### src/rtl/packetfilt_dispatch_pkg.sv
// Shared definitions for the packet-filter dispatcher.
// Holds the lock-FSM state encoding, the default widths and the
// round-robin search helper that both arbiters use.
package packetfilt_dispatch_pkg;

    localparam int unsigned DEF_N_FILT = 4;
    localparam int unsigned DEF_ADDR_W = 9;
    localparam int unsigned DEF_DATA_W = 64;
    localparam int unsigned DEF_PLEN_W = 10;
    localparam int unsigned DROP_W     = 16;
    localparam int unsigned MAX_FILT   = 8;
    localparam int unsigned IDX_W      = 3;

    typedef enum logic {
        ST_IDLE   = 1'b0,
        ST_LOCKED = 1'b1
    } lock_state_e;

    typedef struct packed {
        logic             found;
        logic [IDX_W-1:0] idx;
    } rr_pick_t;

    // First set bit of ready_vec, searching from last+1 and wrapping modulo n.
    function automatic rr_pick_t next_rr(input logic [MAX_FILT-1:0] ready_vec,
                                         input logic [IDX_W-1:0]    last,
                                         input int unsigned         n);
        rr_pick_t    pick;
        int unsigned cand;
        pick = '0;
        for (int unsigned k = 1; k <= MAX_FILT; k++) begin
            cand = (32'(last) + k) % n;
            if (k <= n && !pick.found && ready_vec[cand[IDX_W-1:0]]) begin
                pick.found = 1'b1;
                pick.idx   = cand[IDX_W-1:0];
            end
        end
        return pick;
    endfunction

endpackage

### src/rtl/packetfilt_dispatch_rr_lock_arb.sv
// Lock-on round-robin arbiter.
// Grants one requester whose req bit is high, holds the grant until
// release_req, then resumes searching after the last granted index.
// Ports: clk, resetn (async active-low), req[N] per-requester ready,
//        release_req end-of-packet pulse, locked (registered grant
//        valid), sel (granted index, stable while locked and after).
module rr_lock_arb
    import packetfilt_dispatch_pkg::*;
#(
    parameter int unsigned N = 4,
    localparam int unsigned SEL_W = $clog2(N)
) (
    input  logic             clk,
    input  logic             resetn,
    input  logic [N-1:0]     req,
    input  logic             release_req,
    output logic             locked,
    output logic [SEL_W-1:0] sel
);

    lock_state_e      state_q, state_d;
    logic [SEL_W-1:0] sel_q, sel_d;
    logic [SEL_W-1:0] last_q, last_d;
    rr_pick_t         pick;

    // Next-state: search in IDLE, hold in LOCKED until the release pulse.
    always_comb begin
        state_d = state_q;
        sel_d   = sel_q;
        last_d  = last_q;
        pick    = next_rr(MAX_FILT'(req), IDX_W'(last_q), N);
        case (state_q)
            ST_IDLE: begin
                if (pick.found) begin
                    sel_d   = SEL_W'(pick.idx);
                    state_d = ST_LOCKED;
                end
            end
            ST_LOCKED: begin
                // Release regardless of the requester's ready level.
                if (release_req) begin
                    last_d  = sel_q;
                    state_d = ST_IDLE;
                end
            end
            default: state_d = ST_IDLE;
        endcase
    end

    // State, select and round-robin pointer registers.
    always_ff @(posedge clk or negedge resetn) begin
        if (!resetn) begin
            state_q <= ST_IDLE;
            sel_q   <= '0;
            last_q  <= SEL_W'(N - 1);
        end else begin
            state_q <= state_d;
            sel_q   <= sel_d;
            last_q  <= last_d;
        end
    end

    assign locked = (state_q == ST_LOCKED);
    assign sel    = sel_q;

endmodule

### src/rtl/packetfilt_dispatch.sv
// Round-robin dispatcher sharing one snooper and one forwarder among
// N_FILT packet filters. Each side locks onto a ready filter for one
// packet and steers strobes/data to it; sides are independent.
// Ports: snooper_* / forwarder_* upstream interfaces, ready_for_* lock
// status, filt_* flattened per-filter vectors (filter i = slice i),
// drop_count saturating count of snooper strobes seen while unlocked.
module packetfilt_dispatch
    import packetfilt_dispatch_pkg::*;
#(
    parameter int unsigned N_FILT               = DEF_N_FILT,
    parameter int unsigned SNOOP_FWD_ADDR_WIDTH = DEF_ADDR_W,
    parameter int unsigned DATA_WIDTH           = DEF_DATA_W,
    parameter int unsigned PLEN_WIDTH           = DEF_PLEN_W
) (
    input  logic                              axi_aclk,
    input  logic                              axi_aresetn,
    input  logic [SNOOP_FWD_ADDR_WIDTH-1:0]   snooper_wr_addr,
    input  logic [DATA_WIDTH-1:0]             snooper_wr_data,
    input  logic                              snooper_wr_en,
    input  logic                              snooper_done,
    output logic                              ready_for_snooper,
    input  logic [SNOOP_FWD_ADDR_WIDTH-1:0]   forwarder_rd_addr,
    input  logic                              forwarder_rd_en,
    input  logic                              forwarder_done,
    output logic [DATA_WIDTH-1:0]             forwarder_rd_data,
    output logic                              ready_for_forwarder,
    output logic [PLEN_WIDTH-1:0]             len_to_forwarder,
    output logic [SNOOP_FWD_ADDR_WIDTH-1:0]   filt_wr_addr,
    output logic [DATA_WIDTH-1:0]             filt_wr_data,
    output logic [N_FILT-1:0]                 filt_wr_en,
    output logic [N_FILT-1:0]                 filt_snooper_done,
    input  logic [N_FILT-1:0]                 filt_ready_for_snooper,
    output logic [SNOOP_FWD_ADDR_WIDTH-1:0]   filt_rd_addr,
    output logic [N_FILT-1:0]                 filt_rd_en,
    output logic [N_FILT-1:0]                 filt_forwarder_done,
    input  logic [N_FILT*DATA_WIDTH-1:0]      filt_rd_data,
    input  logic [N_FILT-1:0]                 filt_ready_for_forwarder,
    input  logic [N_FILT*PLEN_WIDTH-1:0]      filt_len,
    output logic [DROP_W-1:0]                 drop_count
);

    localparam int unsigned SEL_W = $clog2(N_FILT);

    logic             snp_locked, fwd_locked;
    logic [SEL_W-1:0] snp_sel, fwd_sel;
    logic [DROP_W-1:0] drop_count_q, drop_count_d;
    logic             snp_orphan;

    rr_lock_arb #(.N(N_FILT)) u_snp_arb (
        .clk         (axi_aclk),
        .resetn      (axi_aresetn),
        .req         (filt_ready_for_snooper),
        .release_req (snooper_done),
        .locked      (snp_locked),
        .sel         (snp_sel)
    );

    rr_lock_arb #(.N(N_FILT)) u_fwd_arb (
        .clk         (axi_aclk),
        .resetn      (axi_aresetn),
        .req         (filt_ready_for_forwarder),
        .release_req (forwarder_done),
        .locked      (fwd_locked),
        .sel         (fwd_sel)
    );

    assign ready_for_snooper   = snp_locked;
    assign ready_for_forwarder = fwd_locked;
    assign filt_wr_addr        = snooper_wr_addr;
    assign filt_wr_data        = snooper_wr_data;
    assign filt_rd_addr        = forwarder_rd_addr;

    // One-hot strobe steering and return-path muxes keyed by each side's sel.
    always_comb begin
        filt_wr_en          = '0;
        filt_snooper_done   = '0;
        filt_rd_en          = '0;
        filt_forwarder_done = '0;
        forwarder_rd_data   = '0;
        len_to_forwarder    = '0;
        for (int unsigned i = 0; i < N_FILT; i++) begin
            if (SEL_W'(i) == snp_sel) begin
                filt_wr_en[i]        = snp_locked & snooper_wr_en;
                filt_snooper_done[i] = snp_locked & snooper_done;
            end
            if (SEL_W'(i) == fwd_sel) begin
                filt_rd_en[i]          = fwd_locked & forwarder_rd_en;
                filt_forwarder_done[i] = fwd_locked & forwarder_done;
                // sel holds after done, so trailing reads still see this slice.
                forwarder_rd_data = filt_rd_data[i*DATA_WIDTH +: DATA_WIDTH];
                len_to_forwarder  = filt_len[i*PLEN_WIDTH +: PLEN_WIDTH];
            end
        end
    end

    // Saturating count of snooper strobes with no filter locked.
    always_comb begin
        snp_orphan   = !snp_locked && (snooper_wr_en || snooper_done);
        drop_count_d = drop_count_q;
        if (snp_orphan && (drop_count_q != '1)) begin
            drop_count_d = drop_count_q + DROP_W'(1);
        end
    end

    always_ff @(posedge axi_aclk or negedge axi_aresetn) begin
        if (!axi_aresetn) begin
            drop_count_q <= '0;
        end else begin
            drop_count_q <= drop_count_d;
        end
    end

    assign drop_count = drop_count_q;

endmodule

### config.mk
export PLATFORM = ihp-sg13g2
export DESIGN_NAME = packetfilt_dispatch
export DESIGN_NICKNAME = d
export VERILOG_FILES = /design/src/rtl/packetfilt_dispatch_pkg.sv /design/src/rtl/packetfilt_dispatch_rr_lock_arb.sv /design/src/rtl/packetfilt_dispatch.sv
export SDC_FILE = /design/constraint.sdc
export NUM_CORES = 1
export LEC_CHECK = 0
export BUFFER_PORTS_ARGS = -buffer_cell sg13g2_buf_2
export CELL_PAD_IN_SITES_DETAIL_PLACEMENT = 1
export CELL_PAD_IN_SITES_GLOBAL_PLACEMENT = 1
export CORE_UTILIZATION = 19
export DETAILED_ROUTE_END_ITERATION = 8
export PLACE_DENSITY_LB_ADDON = 0.12
export SYNTH_ARGS = -nofsm -noshare
export SYNTH_HDL_FRONTEND = slang
export SYNTH_SLANG_ARGS = --single-unit
### constraint.sdc
create_clock -name axi_aclk -period 1.2 [get_ports axi_aclk]
set_clock_uncertainty 0.1 [all_clocks]
set_input_delay 0 -clock axi_aclk [delete_from_list [all_inputs] [get_ports axi_aclk]]
set_output_delay 0 -clock axi_aclk [all_outputs]
set_load 0.01 [all_outputs]
## Word-level counts from Yosys, hierarchy flattened

Cells that the tools add are included.

- Register bits: 26
- Input port bits: 392

- Add/sub/neg operators: 9
- Order comparisons: 8
- Equality and inequality tests: 7
- Mux-type cells: 54
- Bitwise logic cells: 6
- Reduce and logical (&&, ||, !) cells: 22

Operator list:

| operator | number |
|---|---|
| 64-bit 2-to-1 mux | 4 |
| 10-bit 2-to-1 mux | 4 |
| 2-bit by 4-bit less-than comparator with 1-bit output, second input constant | 8 |
| 4-bit 2-to-1 mux | 8 |
| 1-bit 2-to-1 mux | 28 |
| 16-bit by 1-bit adder with 16-bit output, second input constant | 1 |
| 1-bit binary-select mux with 2-bit select | 8 |
| 16-bit != test, second input constant | 1 |
| 2-bit by 1-bit adder with 2-bit output, second input constant | 4 |
| 2-bit adder, second input constant | 4 |
| 2-bit == test, first input constant | 4 |
| 1-bit logical AND | 8 |
| 2-bit AND reduction | 4 |
| 1-bit zero test | 7 |
| 1-bit AND | 4 |
| 1-bit by 2-bit == test with 1-bit output, first input constant | 2 |
| 2-bit zero test | 2 |
| 1-bit case mux with 2 select lines | 2 |
| 1-bit NOT | 2 |
| 1-bit logical OR | 1 |

## Depth between registers and ports, before layout

Gate-level depths: netlist of run 1.

- Depth in word-level cells: 15
- Depth in mapped cells: 5
- Depth with buffers taken out: 4

## By module

From an unflattened synthesis of run 1, not the netlist that was laid out.

- Cells, all modules: 341
- Area total of the unflattened synthesis: 6132.7 µm²

Modules (own cells, without submodules):

| module | times used | cells each | area each (µm²) | seq. area each (µm²) |
|---|---|---|---|---|
| packetfilt_dispatch | 1 | 279 | 5163.8 | 783.8 |
| rr_lock_arb | 2 | 31 | 484.4 | 244.9 |

## Worst setup path before layout of run 1

Ideal clock, no wire load.

- Kind: register -> register
- Start: reg drop_count_q[0], in the netlist drop_count[0]
- End: reg drop_count_q[14], in the netlist drop_count[14]
- Library setup time: 122 ps
- Data arrival time: 975 ps
- Setup slack: 3 ps
- Cell stages (with the launch flop): 5
- Path through: dfrbpq_1 -> nand4_1 -> nor4_2 -> and3_1 -> mux2_1

- Word-level cells in the longest chain between the ends: 2
- Elaborated cells between the ends (all ways): 3
- Those cells by class: 1 x add/sub; 1 x eq/ne; 1 x reduce/logical

RTL lines:

| element | RTL line | source |
|---|---|---|
| from (decl) | packetfilt_dispatch.sv:46 | `logic [DROP_W-1:0] drop_count_q, drop_count_d;` |
| from (signal assigned) | packetfilt_dispatch.sv:109 | `drop_count_q <= drop_count_d;` |
| parallel branches: the longest is 2 deep, another holds 16-bit by 1-bit adder with 16-bit output | - |  |

Several ways; the timed one is not identified.
A chain may end at the register's enable or synchronous reset.

## Worst setup path in the final report of run 1

- Start: reg drop_count_q[3], in the netlist drop_count[3]
- End: reg drop_count_q[10], in the netlist drop_count[10]

Same word-level chain as after synthesis.

==> results of run 1 <==
area by class of cell:
| cell class | count | area share, % |
|---|---|---|
| multi-input cells | 199 | 36.0 |
| clock inverters | 2 | 0.0961 |
| inverters | 7 | 0.336 |
| flip-flops and latches | 26 | 11.3 |
| repair buffers | 565 | 51.3 |
| clock buffers | 5 | 1.04 |
power by group:
| part | internal (mW) | total, mW | switching [mW] |
|---|---|---|---|
| sequential | 1.55 | 1.72 | 0.169 |
| combinational | 4.12 | 7.05 | 2.93 |
| clock | 0.313 | 0.526 | 0.212 |
| total | 5.98 | 9.29 | 3.31 |
metal layers:
metal	routed length [µm]	vias to the layer above	GRT usage, %	part of all wire, %
Metal5	410	-	0.443	0.94
Metal4	984	14	0.640	2.3
Metal3	21200	88	21.1	49
Metal2	21000	2465	25.6	48
Metal1	-	2250	-	-
worst max-delay path by stage:
stage / from / endpoint / slack, ns / cells after the start
after floorplan: drop_count[0] / drop_count[14] / 0.003 / 4
after global placement: drop_count[3] / drop_count[14] / -0.01 / 4
after detailed placement: drop_count[3] / drop_count[14] / -0.02 / 4
after CTS: snooper_done / drop_count[14] / 0.01 / 7
after global routing: drop_count[3] / drop_count[14] / -0.006 / 5
final: drop_count[3] / drop_count[10] / 0.06 / 6
cells in the final DEF, fill, tap and decap left out, types with 4 or more instances in the layout:
master / netlist / final
buf_4: 0 / 4
inv_1: 7 / 9
nand3_1: 13 / 13
nor2_1: 18 / 17
buf_2: 8 / 435
a21oi_1: 9 / 9
dlygate4sd3_1: 0 / 83
mux4_1: 74 / 74
dfrbpq_1: 26 / 24
xnor2_1: 4 / 4
buf_8: 0 / 13
nand2_1: 16 / 15
buf_1: 97 / 34
nand2b_1: 8 / 8
mux2_1: 5 / 5
a22oi_1: 4 / 4
nand4_1: 5 / 5
o21ai_1: 12 / 12
nor3_1: 8 / 7
what timing repair did:
action | 4_1_cts | 5_1_grt
hold buffers | 84 | 0
resized for setup | 1 | 13
setup buffers | 1 | 2
setup endpoints to repair | 9 | 23
pin swaps | 1 | 4
endpoints found under the hold margin | 84 | 0
stage by stage:
stage	cell area, µm²	util, %	setup WS (ns)	hold slack (ns)
floorplan	6150	-	0.00290	-0.0331
global placement	9750	30.6	-0.0121	-0.100
detailed placement	9750	30.6	-0.0216	-0.100
CTS	11300	35.3	0.0101	0.0199
global route	11300	35.5	-0.00565	0.0257
finish	11300	35.5	0.0626	0.0147
flip-flops by register name, indices dropped and copies added (netlist names):
register	cells
drop_count	16
u_snp_arb.sel	2
u_fwd_arb.sel	2
u_snp_arb.last_q	2
u_fwd_arb.last_q	2
u_snp_arb.locked	1
u_fwd_arb.locked	1
cell families after synthesis:
kind of cell    share of synthesized area, %
compound gates                          4.90
xor+xnor                                1.42
buf+inv                                 13.3
flops                                   20.7
mux                                     47.7
simple gates                            12.0
==> run metrics, run 1 <==
status=finished clean; Via Count=4817; worst hold path type=in2async; Buf+Inv Stages, Crit Path=2; post-synth top area share=45.9%; Initial Util=19.3%; Worst-Skew Late Latency=0.14 ns; Final Total Pwr=9.29 mW; Top delay family on crit path=simple AND/OR/NAND/NOR gates; max_slew headroom=90.5%; CP Data Required Time=1.12 ns; Slowest-stage cell, CP=dfrbpq_1; unrepaired setup endpoints after global routing=yes; Slew @ Worst Pin=0.238 ns; Post-Synthesis Cells=between 300 and 400; WS Path Type=reg2reg; area grow syn2layout=84.3%; Final min period=1.14 ns; final worst-path cycle share=94.8%; pins over their fanout limit=0; Worst setup EP type=flop; Cell Pwr Density=821 mW/mm²; r2r worst-path depth=6; first-pass GRT wire length=56600 µm; cell types occupying the most area after synthesis=mux4_1, dfrbpq_1, buf_1; CTS root buf=buf_8; hpwl dp=34200 µm; Critical Path AT=1.06 ns; VDD IR max=roughly 6800 µV; final hold vios=0; CTS sink cnt=26; CP cell instances=buf_2 -> and4_1 -> nand4_1 -> buf_1 -> nor3_2 -> xor2_1; largest area contributor in the synthesized netlist=mux4_1; Multi-input gate area=~0.0041 mm²; drt first-iter violations=around 230; setup violators final=0; fin nets=1196; height of the die=215 µm; vias in the first global route=5501; DIE AREA=around 0.046 mm²; largest net degree at the start of global routing=9; DR WL/cell=54.3 µm; Ys Warns=1; GRT Util Overall=about an eighth; R2R setup slack=0.06 ns; max-cap viol count=0; clock tree buffer depth=2; DRT Pass-1 Iters=4; Worst R2R End=drop_count[10]; FF/Latch Area=0.00128 mm²; most numerous cell in the Yosys netlist=buf_1; TNS Setup=0 ns; Overflow after GRT=0; TritonCTS buffer count=5; critical path's largest stage delay=0.18 ns; crit path max fanout=4; FF-to-FF Start=drop_count[3]; ANT cells=0; post-synthesis cell type count=28; Finished Layout Cells=804; CTS tree=done; antenna violations before repair=0; Core Footprint=between 0.03 and 0.04 mm²; top cells by count, synth=buf_1, mux4_1, dfrbpq_1; Final Routed Wirelength=43700 µm; die span in x=215 µm; sequential area share after synthesis=around a fifth; Site Rows=47; Top FF cell, synth=dfrbpq_1; Tap Count=0; H-tree levels=2; I/O pin count=582; share of post-route cells with drive strength above 1=57.1%; placed insts=710; Cell Area, Synth=approximately 0.006 mm²; Slew Viols, Final=0; Synth Register Bits=26; Reg clk slew, reported paths=0.03 ns; Buffers on Ports=417; antenna-violating nets left=0; vias per cell=between 5 and 6; fmax=between 800 and 900 MHz; # DRC=0; syn_area_per_cell=18.2 µm²; FILL cells=2312; Mapped Nets=between 700 and 800; Leak=1310 nW; GP Congestion=0.770; Worst Setup Start Kind=flop
(Power assumes the default switching activity.)
==> run 2: changes to the inputs <==
- CORE_MARGIN: not set -> 25
- RECOVER_POWER: not set -> 25
- REMOVE_ABC_BUFFERS: not set -> 1
==> run metrics, run 2 (synthesized netlist as in run 1, its figures left out) <==
CTS sink cnt=26 (unchanged); max-cap viol count=0 (unchanged); Crit. Startpoint=drop_count[0]; final worst-path cycle share=101% (+6.0 points); Slew Viols, Final=0 (unchanged); WS Path Type=reg2reg; Leak=1300 nW (-0.70%); Final min period=1.21 ns (+0.0720 ns); Critical Path AT=1.14 ns (+0.08 ns); failing checks=negative setup slack; setup violators final=1 (+1); DRT Pass-1 Iters=4 (unchanged); Worst-Skew Late Latency=0.14 ns (about the same); I/O pin count=582 (unchanged); DR WL/cell=71.9 µm (+32%); Worst R2R End=drop_count[14]; Finished Layout Cells=821 (+2.1%); drt first-iter violations=513 (+120%); first-pass GRT wire length=72300 µm (+28%); vias in the first global route=5600 (+1.8%); Hold Slack=0.0135 ns (-0.00115 ns); most frequent cells in the layout=buf_2, dlygate4sd3_1, mux4_1; status=finished with violations; max reg flops=16 (unchanged); fmax=827 MHz (-6.0%); H-tree levels=2 (unchanged); Setup WS pre-CTS=0.0195 ns (+0.0411 ns); clock tree buffer depth=2 (unchanged); fin nets=1192 (-0.33%); Final Total Pwr=9.53 mW (+2.6%); Via Count=5177 (+7.5%); Worst Slack Setup Final=-0.00942 ns (-0.0720 ns); largest net degree at the start of global routing=9 (unchanged); # DRC=0 (unchanged); vias per cell=6.31 (+5.2%); antenna-violating nets left=0 (unchanged); Overflow after GRT=0 (unchanged); Cell Pwr Density=837 mW/mm² (+2.0%); crit path max fanout=7 (+3); worst hold path type=in2reg; Final Cell Area=0.0114 mm² (+0.53%); Final Routed Wirelength=59000 µm (+35%); commonest non-fill, non-tap cell in the layout=buf_2; r2r worst-path depth=5 (-1); hpwl dp=48900 µm (+43%); Reg clk slew, reported paths=0.03 ns (about the same); Site Rows=47 (unchanged); Tap Count=0 (unchanged); Slew @ Worst Pin=0.261 ns (+0.0235 ns); die span in x=230 µm (+7.0%); pins over their fanout limit=0 (unchanged); placed cell areas=0.00967 mm² (-0.82%); area grow syn2layout=85.2%; Worst Setup Start Kind=flop; DIE AREA=0.0528 mm² (+14%); Buffers on Ports=417 (unchanged); final hold vios=0 (unchanged); placed insts=706 (-0.56%); GP Congestion=0.725 (-5.9%); VDD IR max=8310 µV (+23%); CTS root buf=buf_8; Worst setup EP type=flop; height of the die=230 µm (+7.0%); GRT Util Overall=14.3% (+2.5 points); CP Data Required Time=1.13 ns (about the same); antenna violations before repair=43 (+43); unrepaired setup endpoints after global routing=yes; max_slew headroom=89.6% (-0.94 points); R2R setup slack=-0.009 ns (-0.07 ns); FF-to-FF Start=drop_count[0]; Initial Util=19.3% (+0.052 points); timing endpoint of the critical path=drop_count[14]; Core Footprint=0.0318 mm² (-0.27%); TritonCTS buffer count=5 (unchanged); CTS tree=done; share of post-route cells with drive strength above 1=57.5% (+0.41 points)
[run 2: cell type report]
cell class              count  area [µm²]
diodes                     21         114
clock buffers               5         118
clock inverters             2        10.9
fillers                  2307       20400
inverters                   7        38.1
multi-input cells         199        4070
flip-flops and latches     26        1280
repair buffers            561        5760
[run 2: worst min-delay path by stage]
stage                          from                   to  slack [ns]  cells past startpoint
2_1_floorplan  forwarder_rd_addr[0]      filt_rd_addr[0]       -0.10                      0
3_3_place_gp   forwarder_rd_addr[0]      filt_rd_addr[0]        -0.1                      0
3_5_place_dp   forwarder_rd_addr[0]      filt_rd_addr[0]        -0.1                      0
4_1_cts                 axi_aresetn        drop_count[4]       0.002                      1
5_1_grt                snooper_done  u_snp_arb.last_q[0]        0.02                      3
6_report               snooper_done  u_snp_arb.last_q[0]        0.01                      3
[run 2: critical path: stages, from the launching register on]
cell	delay [ns]
dfrbpq_2	0.20
nand4_1	0.16
nor4_2	0.17
buf_2	0.15
and3_1	0.15
mux2_1	0.17
[run 2: report_power, final]
| group | total [mW] | switching (mW) | internal, mW |
|---|---|---|---|
| clock network | 0.527 | 0.214 | 0.313 |
| registers | 1.74 | 0.184 | 1.55 |
| logic | 7.27 | 3.15 | 4.12 |
| total | 9.53 | 3.55 | 5.98 |
[run 2: layer usage]
metal   vias up  wire (µm)  GRT usage, %
Metal4       50       3030          1.57
Metal3      266      31000          26.4
Metal5        -       1190          1.37
Metal1     2266          -             -
Metal2     2595      23800          28.0
[run 2: per-stage QoR]
| stage | util, % | TNS (ns) |
|---|---|---|
| floorplan | - | -130.24 |
| global placement | 30.4 | 0 |
| detailed placement | 30.4 | 0 |
| CTS | 35.2 | 0 |
| global route | 35.6 | -0.121 |
| finish | 35.8 | -0.00942 |
[run 2: repair_timing]
item,CTS,global route
hold buffers,84,0
endpoints found under the hold margin,84,0
pin swaps,0,6
gates resized for setup,9,15
endpoints found under the setup margin,30,31
setup buffers,0,3
==> run 3: changes to the inputs <==
- CELL_PAD_IN_SITES_DETAIL_PLACEMENT: 1 -> 2
- CELL_PAD_IN_SITES_GLOBAL_PLACEMENT: 1 -> 2
- CORE_UTILIZATION: 19 -> 14
- SKIP_CTS_REPAIR_TIMING: not set -> 1
==> run metrics, run 3 (synthesized netlist as in run 1, its figures left out) <==
status=finished with violations; failing checks=negative setup slack; Initial Util=14.2% (-5.2 points); FF-to-FF Start=drop_count[1]; Final Routed Wirelength=58600 µm (-0.81%); antenna violations before repair=25 (-42%); Finished Layout Cells=811 (-1.2%); final hold vios=0 (unchanged); fin util=26.2% (-9.6 points); H-tree levels=2 (unchanged); timing endpoint of the critical path=drop_count[9]; first-pass GRT wire length=65100 µm (-10%); Leak=2070 nW (+59%); Worst setup EP type=flop; antenna-violating nets left=0 (unchanged); fmax=808 MHz (-2.2%); Top delay family on crit path=simple AND/OR/NAND/NOR gates; r2r worst-path depth=6 (+1); drt first-iter violations=255 (-50%); CTS root buf=buf_8; placed insts=712 (+0.85%); unrepaired setup endpoints after global routing=yes; Worst R2R End=drop_count[9]; Via Count=4766 (-7.9%); Hold Slack=0.0148 ns (+0.00128 ns); height of the die=260 µm (+13%); crit path max fanout=3 (-4); Buffers on Ports=417 (unchanged); Worst Setup Start Kind=flop; vias per cell=5.88 (-6.8%); Worst Slack Setup Final=-0.0370 ns (-0.0276 ns); largest net degree at the start of global routing=9 (unchanged); CTS tree=done; Slew @ Worst Pin=0.255 ns (-0.00687 ns); fin nets=1198 (+0.50%); CP cell instances=nand4_1 -> buf_2 -> nor4_2 -> buf_2 -> nand4_1 -> xnor2_1; WS Path Type=reg2reg; R2R setup slack=-0.04 ns (-0.03 ns); share of post-route cells with drive strength above 1=56.7% (-0.80 points); commonest non-fill, non-tap cell in the layout=buf_2; Worst path depth=6 (+1); DIE AREA=0.0674 mm² (+27%); GRT Util Overall=9.73% (-4.6 points); max_slew headroom=89.8% (+0.27 points); # DRC=0 (unchanged); VDD IR max=8960 µV (+7.8%); CTS sink cnt=26 (unchanged); critical path's largest stage delay=0.20 ns (about the same); placed cell areas=0.00972 mm² (+0.51%); hpwl dp=47900 µm (-2.0%); Worst-Skew Late Latency=0.14 ns (about the same); FILL cells=3159 (+37%); clock tree buffer depth=2 (unchanged); I/O pin count=582 (unchanged); most frequent cells in the layout=buf_2, dlygate4sd3_1, mux4_1; pins over their fanout limit=0 (unchanged); die span in x=260 µm (+13%); Tap Count=0 (unchanged); Cell Pwr Density=836 mW/mm² (about the same); Final Cell Area=0.0114 mm² (-0.29%); setup violators final=3 (+2); GP Congestion=0.699 (-3.5%); Critical Path AT=1.16 ns (+0.02 ns); final worst-path cycle share=103% (+2.3 points); DRT Pass-1 Iters=4 (unchanged); Core Footprint=0.0434 mm² (+36%); DR WL/cell=72.2 µm (+0.41%); Site Rows=55 (+17%); Buf+Inv Stages, Crit Path=2 (+1); area grow syn2layout=84.7%; CP Data Required Time=1.12 ns (about the same); TritonCTS buffer count=5 (unchanged); vias in the first global route=5341 (-4.6%); Reg clk slew, reported paths=0.03 ns (about the same); worst hold path type=in2reg; max-cap viol count=0 (unchanged); Final min period=1.24 ns (+0.0276 ns); Slowest-stage cell, CP=nor4_2; Crit. Startpoint=drop_count[1]; Overflow after GRT=0 (unchanged); max reg flops=16 (unchanged); Slew Viols, Final=0 (unchanged)
run 3: through the flow:
step	setup WS (ns)	power, mW	TNS, ns
after detailed placement	-0.0422	8.62	-0.0914
after CTS	-0.0588	9.19	-0.427
after global routing	-0.127	9.98	-0.657
after global placement	-0.00440	8.61	-0.00440
final	-0.0370	9.50	-0.0648
after floorplan	-1.58	5.25	-130.24
run 3: how the worst min path moves through the flow:
stage	from	end	slack [ns]	depth (start not counted)
final	filt_ready_for_snooper[0]	u_snp_arb.sel[1]	0.01	4
after global routing	filt_ready_for_snooper[0]	u_snp_arb.sel[1]	0.01	4
after CTS	forwarder_rd_addr[0]	filt_rd_addr[0]	-0.1	0
after detailed placement	forwarder_rd_addr[0]	filt_rd_addr[0]	-0.1	0
after global placement	forwarder_rd_addr[0]	filt_rd_addr[0]	-0.1	0
after floorplan	forwarder_rd_addr[0]	filt_rd_addr[0]	-0.10	0
run 3: per-layer routing:
metal | global-route usage [%] | up-vias | routed length [µm]
Metal1 | - | 2259 | -
Metal2 | 15.8 | 2335 | 24500
Metal3 | 19.8 | 136 | 32300
Metal4 | 0.259 | 36 | 1250
Metal5 | 2.29 | - | 444
run 3: cell type report:
cell class	instances	area [µm²]	area share, %
diodes	5	27.2	0.240
clock buffers	5	118	1.04
clock inverters	2	10.9	0.0959
inverters	7	38.1	0.336
multi-input cells	199	4090	36.0
flip-flops and latches	26	1270	11.2
repair buffers	567	5800	51.1
run 3: worst reg2reg max path, stage by stage (launching register included):
cell      delay (ns)
dfrbpq_1        0.18
nand4_1         0.12
buf_2           0.11
nor4_2          0.20
buf_2           0.14
nand4_1         0.13
xnor2_1         0.13
run 3: power breakdown:
part	switching [mW]	total (mW)	internal, mW
sequential	0.170	1.71	1.54
combinational	3.15	7.25	4.10
clock	0.214	0.529	0.313
